### src/rtl/gf16_inv_masked_pipe.sv
// ============================================================================
// Module   : gf16_inv_masked_pipe
// Purpose  : 2-share DOM-masked GF(2^4) inversion (v^14), 2-stage valid/ready
//            pipeline. Define GF16INV_PRNG_EN to source randomness from an
//            internal 16-bit LFSR instead of the rnd port.
// Revision : 1.0 - initial release
// ============================================================================
`default_nettype none

module gf16_inv_masked_pipe #(
    parameter logic [15:0] PRNG_SEED = 16'hACE1
) (
    input  logic       clk,
    input  logic       rst,
    input  logic       in_valid,
    output logic       in_ready,
    input  logic [1:0] x,
    input  logic [1:0] y,
    input  logic [1:0] z,
    input  logic [1:0] t,
    input  logic [7:0] rnd,
    output logic       out_valid,
    input  logic       out_ready,
    output logic [3:0] inv_s0,
    output logic [3:0] inv_s1
);

    // Multiply modulo a^4+a+1 by shift-and-add.
    function automatic logic [3:0] gf_mul(input logic [3:0] a, input logic [3:0] b);
        logic [3:0] acc;
        logic [3:0] sh;
        acc = 4'h0;
        sh  = a;
        for (int i = 0; i < 4; i++) begin
            if (b[i]) acc = acc ^ sh;
            sh = {sh[2:0], 1'b0} ^ {2'b00, sh[3], sh[3]};
        end
        return acc;
    endfunction

    // Squaring is linear, so it is applied to each share independently.
    function automatic logic [3:0] gf_sq(input logic [3:0] a);
        return {a[3], a[1] ^ a[3], a[2], a[0] ^ a[2]};
    endfunction

    logic       w_adv1;
    logic       w_adv2;
    logic       w_cap1;
    logic       w_cap2;
    logic [7:0] w_rnd;

    logic       r_v1;
    logic       r_v2;
    logic [3:0] r_s1_dom0, r_s1_dom1, r_s1_crs0, r_s1_crs1;
    logic [3:0] r_s1_sq0, r_s1_sq1;
    logic [3:0] r_s2_dom0, r_s2_dom1, r_s2_crs0, r_s2_crs1;

    logic [3:0] w_v0, w_v1, w_sq0, w_sq1;
    logic [3:0] w_m0, w_m1, w_q0, w_q1;

    assign w_adv2   = !r_v2 || out_ready;
    assign w_adv1   = !r_v1 || w_adv2;
    assign w_cap1   = in_valid && w_adv1;
    assign w_cap2   = r_v1 && w_adv2;
    assign in_ready = w_adv1;
    assign out_valid = r_v2;

`ifdef GF16INV_PRNG_EN
    logic [15:0] r_lfsr;
    logic        w_fb;
    logic        w_unused_rnd;

    assign w_fb         = r_lfsr[0] ^ r_lfsr[2] ^ r_lfsr[3] ^ r_lfsr[5];
    assign w_rnd        = r_lfsr[7:0];
    assign w_unused_rnd = ^rnd;

    always_ff @(posedge clk) begin
        if (rst) begin
            r_lfsr <= PRNG_SEED;
        end else if (w_cap1 || w_cap2) begin
            r_lfsr <= {w_fb, r_lfsr[15:1]};
        end
    end
`else
    logic w_unused_seed;

    assign w_rnd         = rnd;
    assign w_unused_seed = ^PRNG_SEED;
`endif

    assign w_v0  = {t[0], z[0], y[0], x[0]};
    assign w_v1  = {t[1], z[1], y[1], x[1]};
    assign w_sq0 = gf_sq(w_v0);
    assign w_sq1 = gf_sq(w_v1);

    // Share compression happens only on registered terms, within one domain.
    assign w_m0 = r_s1_dom0 ^ r_s1_crs0;
    assign w_m1 = r_s1_dom1 ^ r_s1_crs1;
    assign w_q0 = gf_sq(gf_sq(w_m0));
    assign w_q1 = gf_sq(gf_sq(w_m1));

    assign inv_s0 = r_s2_dom0 ^ r_s2_crs0;
    assign inv_s1 = r_s2_dom1 ^ r_s2_crs1;

    always_ff @(posedge clk) begin
        if (rst) begin
            r_v1      <= 1'b0;
            r_v2      <= 1'b0;
            r_s1_dom0 <= 4'h0;
            r_s1_dom1 <= 4'h0;
            r_s1_crs0 <= 4'h0;
            r_s1_crs1 <= 4'h0;
            r_s1_sq0  <= 4'h0;
            r_s1_sq1  <= 4'h0;
            r_s2_dom0 <= 4'h0;
            r_s2_dom1 <= 4'h0;
            r_s2_crs0 <= 4'h0;
            r_s2_crs1 <= 4'h0;
        end else begin
            if (w_cap1) begin
                r_v1 <= 1'b1;
            end else if (w_cap2) begin
                r_v1 <= 1'b0;
            end

            if (w_cap2) begin
                r_v2 <= 1'b1;
            end else if (w_adv2) begin
                r_v2 <= 1'b0;
            end

            if (w_cap1) begin
                r_s1_dom0 <= gf_mul(w_v0, w_sq0);
                r_s1_dom1 <= gf_mul(w_v1, w_sq1);
                r_s1_crs0 <= gf_mul(w_v0, w_sq1) ^ w_rnd[3:0];
                r_s1_crs1 <= gf_mul(w_v1, w_sq0) ^ w_rnd[3:0];
                r_s1_sq0  <= w_sq0;
                r_s1_sq1  <= w_sq1;
            end

            if (w_cap2) begin
                r_s2_dom0 <= gf_mul(w_q0, r_s1_sq0);
                r_s2_dom1 <= gf_mul(w_q1, r_s1_sq1);
                r_s2_crs0 <= gf_mul(w_q0, r_s1_sq1) ^ w_rnd[7:4];
                r_s2_crs1 <= gf_mul(w_q1, r_s1_sq0) ^ w_rnd[7:4];
            end
        end
    end

endmodule

`default_nettype wire

### config.mk
export PLATFORM = asap7
export DESIGN_NAME = gf16_inv_masked_pipe
export DESIGN_NICKNAME = d
export VERILOG_FILES = /design/src/rtl/gf16_inv_masked_pipe.sv
export SDC_FILE = /design/constraint.sdc
export NUM_CORES = 1
export LEC_CHECK = 0
export ABC_AREA = 1
export BUFFER_PORTS_ARGS = -buffer_cell BUFx4_ASAP7_75t_R
export CAP_MARGIN = 5
export CORE_MARGIN = 2
export CORE_UTILIZATION = 30
export CORNER = BC
export CTS_CLUSTER_SIZE = 40
export DETAILED_ROUTE_END_ITERATION = 8
export PLACE_DENSITY_LB_ADDON = 0.12
export SYNTH_ARGS = -nofsm -noshare
export SYNTH_HDL_FRONTEND = slang
export SYNTH_SLANG_ARGS = --single-unit
### constraint.sdc
# times in ps, capacitances in fF
create_clock -name clk -period 210 [get_ports clk]
set_clock_uncertainty 10 [all_clocks]
set_input_delay 10.5 -clock clk [delete_from_list [all_inputs] [get_ports clk]]
set_output_delay 10.5 -clock clk [all_outputs]
set_load 0.5 [all_outputs]
==> results of run 1 <==
==> routing by layer <==
metal / share of wire, % / vias up
M4: 3.7 / 17
M7: 0 / -
M2: 45 / 2425
M1: - / 1962
M6: 0 / 0
M3: 50 / 89
M5: 1.5 / 0
==> worst paths after layout <==
path	start	end	slack [ps]	depth (start not counted)
worst max register to register	r_s1_dom0[3]	r_s2_crs0[0]	-4	7
worst max-delay path	r_s1_dom0[3]	r_s2_crs0[0]	-4	7
worst min register to register	r_s1_crs0[0]	r_s1_crs0[0]	37	2
worst min-delay path	rnd[7]	r_s2_crs0[3]	1	5
==> registers in the layout (all words and copies together), names as in the netlist, 4 cells and up <==
| name | flops |
|---|---|
| r_s1_crs0 | 4 |
| r_s1_crs1 | 4 |
| r_s1_dom0 | 4 |
| r_s1_dom1 | 4 |
| r_s1_sq0 | 4 |
| r_s1_sq1 | 4 |
| r_s2_crs0 | 4 |
| r_s2_crs1 | 4 |
| r_s2_dom0 | 4 |
| r_s2_dom1 | 4 |
==> logic make-up (layout without fill, tap and decap cells) <==
family | Yosys count | in the layout | share of synthesized area (%)
simple gates | 173 | 173 | 24.1
compound gates | 161 | 161 | 26.5
xor+xnor | 99 | 99 | 24.0
buf+inv | 85 | 178 | 6.91
flops | 42 | 42 | 18.5
==> worst max-delay path, stage by stage (launching register included) <==
cell,delay (ps)
DFFHQNx1,48
XOR2x2,37
XOR2x2,40
NAND2x2,10
AOI21x1,13
XOR2x2,28
AOI21x1,8
AOI21x1,10
==> cells in the final DEF, fill, tap and decap left out, types with 7 or more instances in the layout <==
| cell | Yosys | final |
|---|---|---|
| DFFHQNx1 | 42 | 42 |
| INVx1 | 58 | 56 |
| AOI21x1 | 77 | 77 |
| OAI21x1 | 18 | 18 |
| XNOR2x2 | 18 | 18 |
| BUFx4 | 0 | 34 |
| AO21x1 | 39 | 39 |
| BUFx2 | 22 | 20 |
| XOR2x2 | 80 | 80 |
| BUFx6f | 0 | 7 |
| BUFx3 | 5 | 56 |
| AND2x2 | 12 | 12 |
| OA21x2 | 18 | 18 |
| NAND2x2 | 2 | 11 |
| NAND2x1 | 94 | 85 |
| NOR2x1 | 52 | 47 |
==> report_power, final <==
part | leakage, uW | internal, uW | switching (uW)
clock | 0.000560 | 66.6 | 120
sequential | 0.00676 | 336 | 26.9
combinational | 0.0455 | 485 | 499
total | 0.0528 | 887 | 646
==> cell type report <==
type | count | share of cell area (%)
multi-input cells | 433 | 63.3
flip-flops and latches | 42 | 15.4
repair buffers | 112 | 13.0
well taps | 108 | 3.97
inverters | 58 | 3.24
clock buffers | 5 | 0.644
clock inverters | 3 | 0.313
==> stage by stage <==
stage / util, % / instance area, um2
2_1_floorplan: - / 66.5
3_3_place_gp: 35.1 / 75.7
3_5_place_dp: 35.1 / 75.7
4_1_cts: 36.4 / 78.4
5_1_grt: 36.7 / 79.3
6_report: 36.7 / 79.3
==> repair_timing <==
action	4_1_cts	5_1_grt
cloned	0	0
setup buffers	5	5
pin swaps	24	20
gates resized for setup	2	7
hold buffers	20	0
endpoints found under the hold margin	30	0
setup endpoints to repair	9	16
==> run_results.csv, run 1 <==
group,metric,value,unit
die,core_area,216,um2
yosys,synth_area_per_cell,0.118,um2
global_routing,grt_overflow,0,
die,pin_count,30,
placed_design,dp_hpwl,1120,um
cts,clock_path_buffers,2,
sta,fin_crit,214,ps
sta,rsz0062_at_grt,"yes",
detailed_routing,wl_m3,671,um
yosys,synthTopCellsByCount,"94 x NAND2x1, 80 x XOR2x2, 77 x AOI21x1",
cts,clk_pin_slew,22,ps
finish,finalNetCount,672,
finish,area_growth,19.7,%
yosys,netlist_instances,560,
yosys,synth_nets,580,
sta,drv_slew,0,
cts,cts_num_sinks,42,
critical_path,cp.required,238,ps
sta,setup_viol,8,
run_status,violations,"setup timing",
finish,stdcell_count,761,
detailed_routing,drt-m2-wl,609,um
critical_path,cp_max_fo,6,
sta,tightest_slew,62.8,ps
hold_path,hold_path.class,"in -> reg",
sta,hold_slack,1.13,ps
global_routing,m3_usage,9.58,%
run_status,status,"finished with violations",
critical_path,worstSetupPathType,"reg -> reg",
die,die_h,18.9,um
finish,area.sequential,12.2,um2
global_routing,grt_pass1_wl,2190,um
cts,clkLatencyLatePin,45,ps
cts,h-tree-depth,2,
global_routing,grt_usage,4.68,%
yosys,synth_area_leaders,"XOR2x2 19%, DFFHQNx1 18%, AOI21x1 14%, NAND2x1 12%, NOR2x1 6.9%",
detailed_routing,antenna_left,0,
global_routing,use_m4,1.21,%
detailed_routing,route.m4.wl,50,um
power,power_density,19300,nW/um2
cts,clockRootBuffer,"BUFx4",
critical_path,critPathCaptureType,"flop",
detailed_routing,drtPass1Iterations,3,
detailed_routing,drt_iter0_markers,57,
die,dieArea,356,um2
detailed_routing,wl_per_cell,1.78,um
die,fp.dieW,18.9,um
placed_design,post-place-ws,-11.0,ps
yosys,ys_seq_area_share,18.5,%
detailed_routing,via_per_inst,5.90,
power,p_leak,0.0528,uW
cts,cts_tree,"done",
flow_run,maxCapViolCount,0,
yosys,netlist.area_leader.share,19.4,%
sta,totalNegativeSetupSlack,-16.0,ps
yosys,ys.flop_type,"DFFHQNx1",
detailed_routing,num_vias,4493,
detailed_routing,wl,1350,um
yosys,syn_area,66.2,um2
global_routing,grt_pass1_vias,4364,
placed_design,port_buffers,29,
global_routing,grt_max_degree,23,
yosys,synth_cell_type_count,22,
sta,hold_viol,0,
power,ir_drop,4.59,mV
sta,max_slew_margin,80.4,%
yosys,async_reset_ff_share,0,%
finish,fillerInstances,1074,
power,total_power,1530,uW
global_routing,grt_util_m2,10.9,%
yosys,yosysTopAreaCell,"XOR2x2",
critical_path,crit_path_start_kind,"flop",
placed_design,place.gp.congestion,0.522,
finish,multi_input_area,50.2,um2
sta,setup_slack,-3.61,ps
yosys,yosysWarnings,1,
cts,numCtsBuffers,5,
placed_design,place_inst,723,
die,core.rowCount,54,
sta,max_freq,4.68,GHz
die,start_util,30.7,%
yosys,synth.most_common_cell,"NAND2x1",
detailed_routing,remaining_drc_errors,0,
critical_path,cp_data_arrival_time,241,ps
yosys,synth-seq-cells,42,
global_routing,grt_most_used_layer,"M2",
sta,finalCritPeriodShare,102,%
finish,drive_gt1_share,41.5,%
finish,diodes,0,
No activity file was read; power rests on OpenSTA's default activity.
==> run 2: changes to the inputs <==
--- a/config.mk
+++ b/config.mk
@@ -9,7 +9,7 @@
 export BUFFER_PORTS_ARGS = -buffer_cell BUFx4_ASAP7_75t_R
 export CAP_MARGIN = 5
 export CORE_MARGIN = 2
-export CORE_UTILIZATION = 30
+export CORE_UTILIZATION = 55
 export CORNER = BC
 export CTS_CLUSTER_SIZE = 40
 export DETAILED_ROUTE_END_ITERATION = 8
==> run_results.csv, run 2 (synthesis gave the netlist of run 1 again) <==
group,metric,value,unit
die,fp.dieW,15.0,um
global_routing,grt_pass1_vias,4397,
detailed_routing,wl_per_cell,1.65,um
sta,rsz0062_at_grt,"yes",
critical_path,critPathCaptureType,"flop",
finish,drive_gt1_share,39.1,%
sta,hold_slack,2.12,ps
detailed_routing,wl_m3,602,um
run_status,status,"finished with violations",
detailed_routing,via_per_inst,6.35,
global_routing,grt_max_degree,33,
placed_design,dp_hpwl,952,um
die,pin_count,30,
critical_path,r2r_slack,-2,ps
critical_path,r2r-end,"r_s2_dom0[1]",
run_status,violations,"setup timing",
cts,h-tree-depth,2,
critical_path,path_buf_inv,0,
finish,area.sequential,12.2,um2
critical_path,crit_path_start_kind,"flop",
placed_design,post-place-ws,-6.13,ps
die,core_area,118,um2
global_routing,grt_pass1_wl,2030,um
critical_path,worstSetupPathType,"reg -> reg",
die,die_h,15.0,um
critical_path,reg2reg_depth,8,
cts,cts_tree,"done",
global_routing,grt_overflow,0,
critical_path,cp_data_arrival_time,238,ps
hold_path,min_to,"r_s1_dom1[3]",
cts,clockRootBuffer,"BUFx4",
detailed_routing,drt_iter0_markers,74,
sta,hold_viol,0,
detailed_routing,route.m4.wl,52,um
finish,multi_input_area,49.9,um2
critical_path,max_stage_delay,47,ps
power,total_power,1540,uW
critical_path,slowest_stage,"DFFHQNx1",
finish,final_common_cell,"NAND2x1",
global_routing,grt_usage,6.63,%
cts,cts_num_sinks,42,
finish,area_growth,16.1,%
detailed_routing,remaining_drc_errors,0,
sta,fin_crit,212,ps
hold_path,hp-start,"y[1]",
sta,max_freq,4.71,GHz
sta,drv_slew,0,
detailed_routing,num_vias,4542,
flow_run,maxCapViolCount,0,
detailed_routing,antenna_left,0,
critical_path,worstReg2RegStart,"r_s1_crs0[3]",
power,ir_drop,10.4,mV
hold_path,hold_path.class,"in -> reg",
sta,max_slew_margin,76.2,%
finish,finalNetCount,654,
sta,finalCritPeriodShare,101,%
finish,diodes,0,
finish,final_core_util,65.3,%
critical_path,crit_top_cell,"AOI21x1",
power,power_density,20000,nW/um2
cts,clock_path_buffers,2,
placed_design,place.gp.congestion,0.573,
critical_path,crit_path_cell_trace,"XOR2x2, XOR2x2, NOR2x1, NAND2x1, AOI21x1, NOR2x1, AOI21x1, AOI21x1",
die,core.rowCount,40,
detailed_routing,drtPass1Iterations,2,
critical_path,cp.required,235,ps
detailed_routing,wl,1180,um
cts,clkLatencyLatePin,44,ps
cts,numCtsBuffers,5,
placed_design,port_buffers,29,
critical_path,cp_max_fo,6,
sta,tightest_slew,76.1,ps
sta,setup_slack,-2.41,ps
die,dieArea,224,um2
critical_path,cp_top_family,"XOR/XNOR gates",
finish,fillerInstances,670,
sta,totalNegativeSetupSlack,-5.80,ps
power,p_leak,0.0514,uW
finish,mostFrequentLayoutCells,"89 x NAND2x1, 80 x XOR2x2, 77 x AOI21x1, 55 x INVx1, 49 x NOR2x1",
sta,setup_viol,8,
hold_path,min_path_cells,3,
cts,clk_pin_slew,19,ps
detailed_routing,drt-m2-wl,497,um
die,start_util,56.2,%
run 2: final cells by class:
type,count,share of cell area (%)
Timing Repair Buffer,94,11.4
Sequential cell,42,15.9
Multi-Input combinational cell,433,64.9
Tap cell,80,3.03
Inverter,58,3.36
Clock inverter,1,0.0948
Clock buffer,7,1.33
run 2: metal layers:
layer,track usage (%),share of wire (%)
M5,1.65,2.1
M3,14.1,51
M4,1.33,4.4
M2,14.9,42
M6,0,0
M7,0,0
run 2: stage by stage:
stage / instances / cell area [um2]
floorplan: 560 / 66.5
global placement: 687 / 74.1
detailed placement: 687 / 74.1
CTS: 713 / 76.6
global route: 715 / 76.9
finish: 715 / 76.9
run 2: worst reg2reg max path, delay by kind of cell, from the launching register on:
kind	cells	stage delay, ps
and+or+nand+nor	3	41
DFF	1	47
xor gates and xnor gates	2	76
AOI/OAI and AO/OA	3	31
run 2: how the worst max path moves through the flow:
stage	endpoint	slack (ps)	from	cells after the start
after floorplan	r_s2_crs0[1]	-4	r_s1_crs0[2]	8
after global placement	r_s2_crs1[1]	-3	r_s1_dom1[2]	8
after detailed placement	r_s2_dom1[0]	-6	r_s1_crs1[3]	8
after CTS	r_s2_dom1[0]	-1	r_s1_dom1[3]	8
after global routing	r_s2_dom0[1]	-8	r_s1_crs0[3]	8
final	r_s2_dom0[1]	-2	r_s1_crs0[3]	8
run 2: repair_timing:
action / in CTS / in global routing
endpoints found under the setup margin: 8 / 16
cloned: 0 / 0
pin swaps: 9 / 19
setup buffers: 2 / 2
resized for setup: 1 / 3
hold buffers: 16 / 0
endpoints found under the hold margin: 36 / 0
run 2: where the power goes:
group	total, uW	internal, uW	switching [uW]
sequential	362	336	25.9
clock	240	129	111
combinational	936	455	481
total	1540	920	618
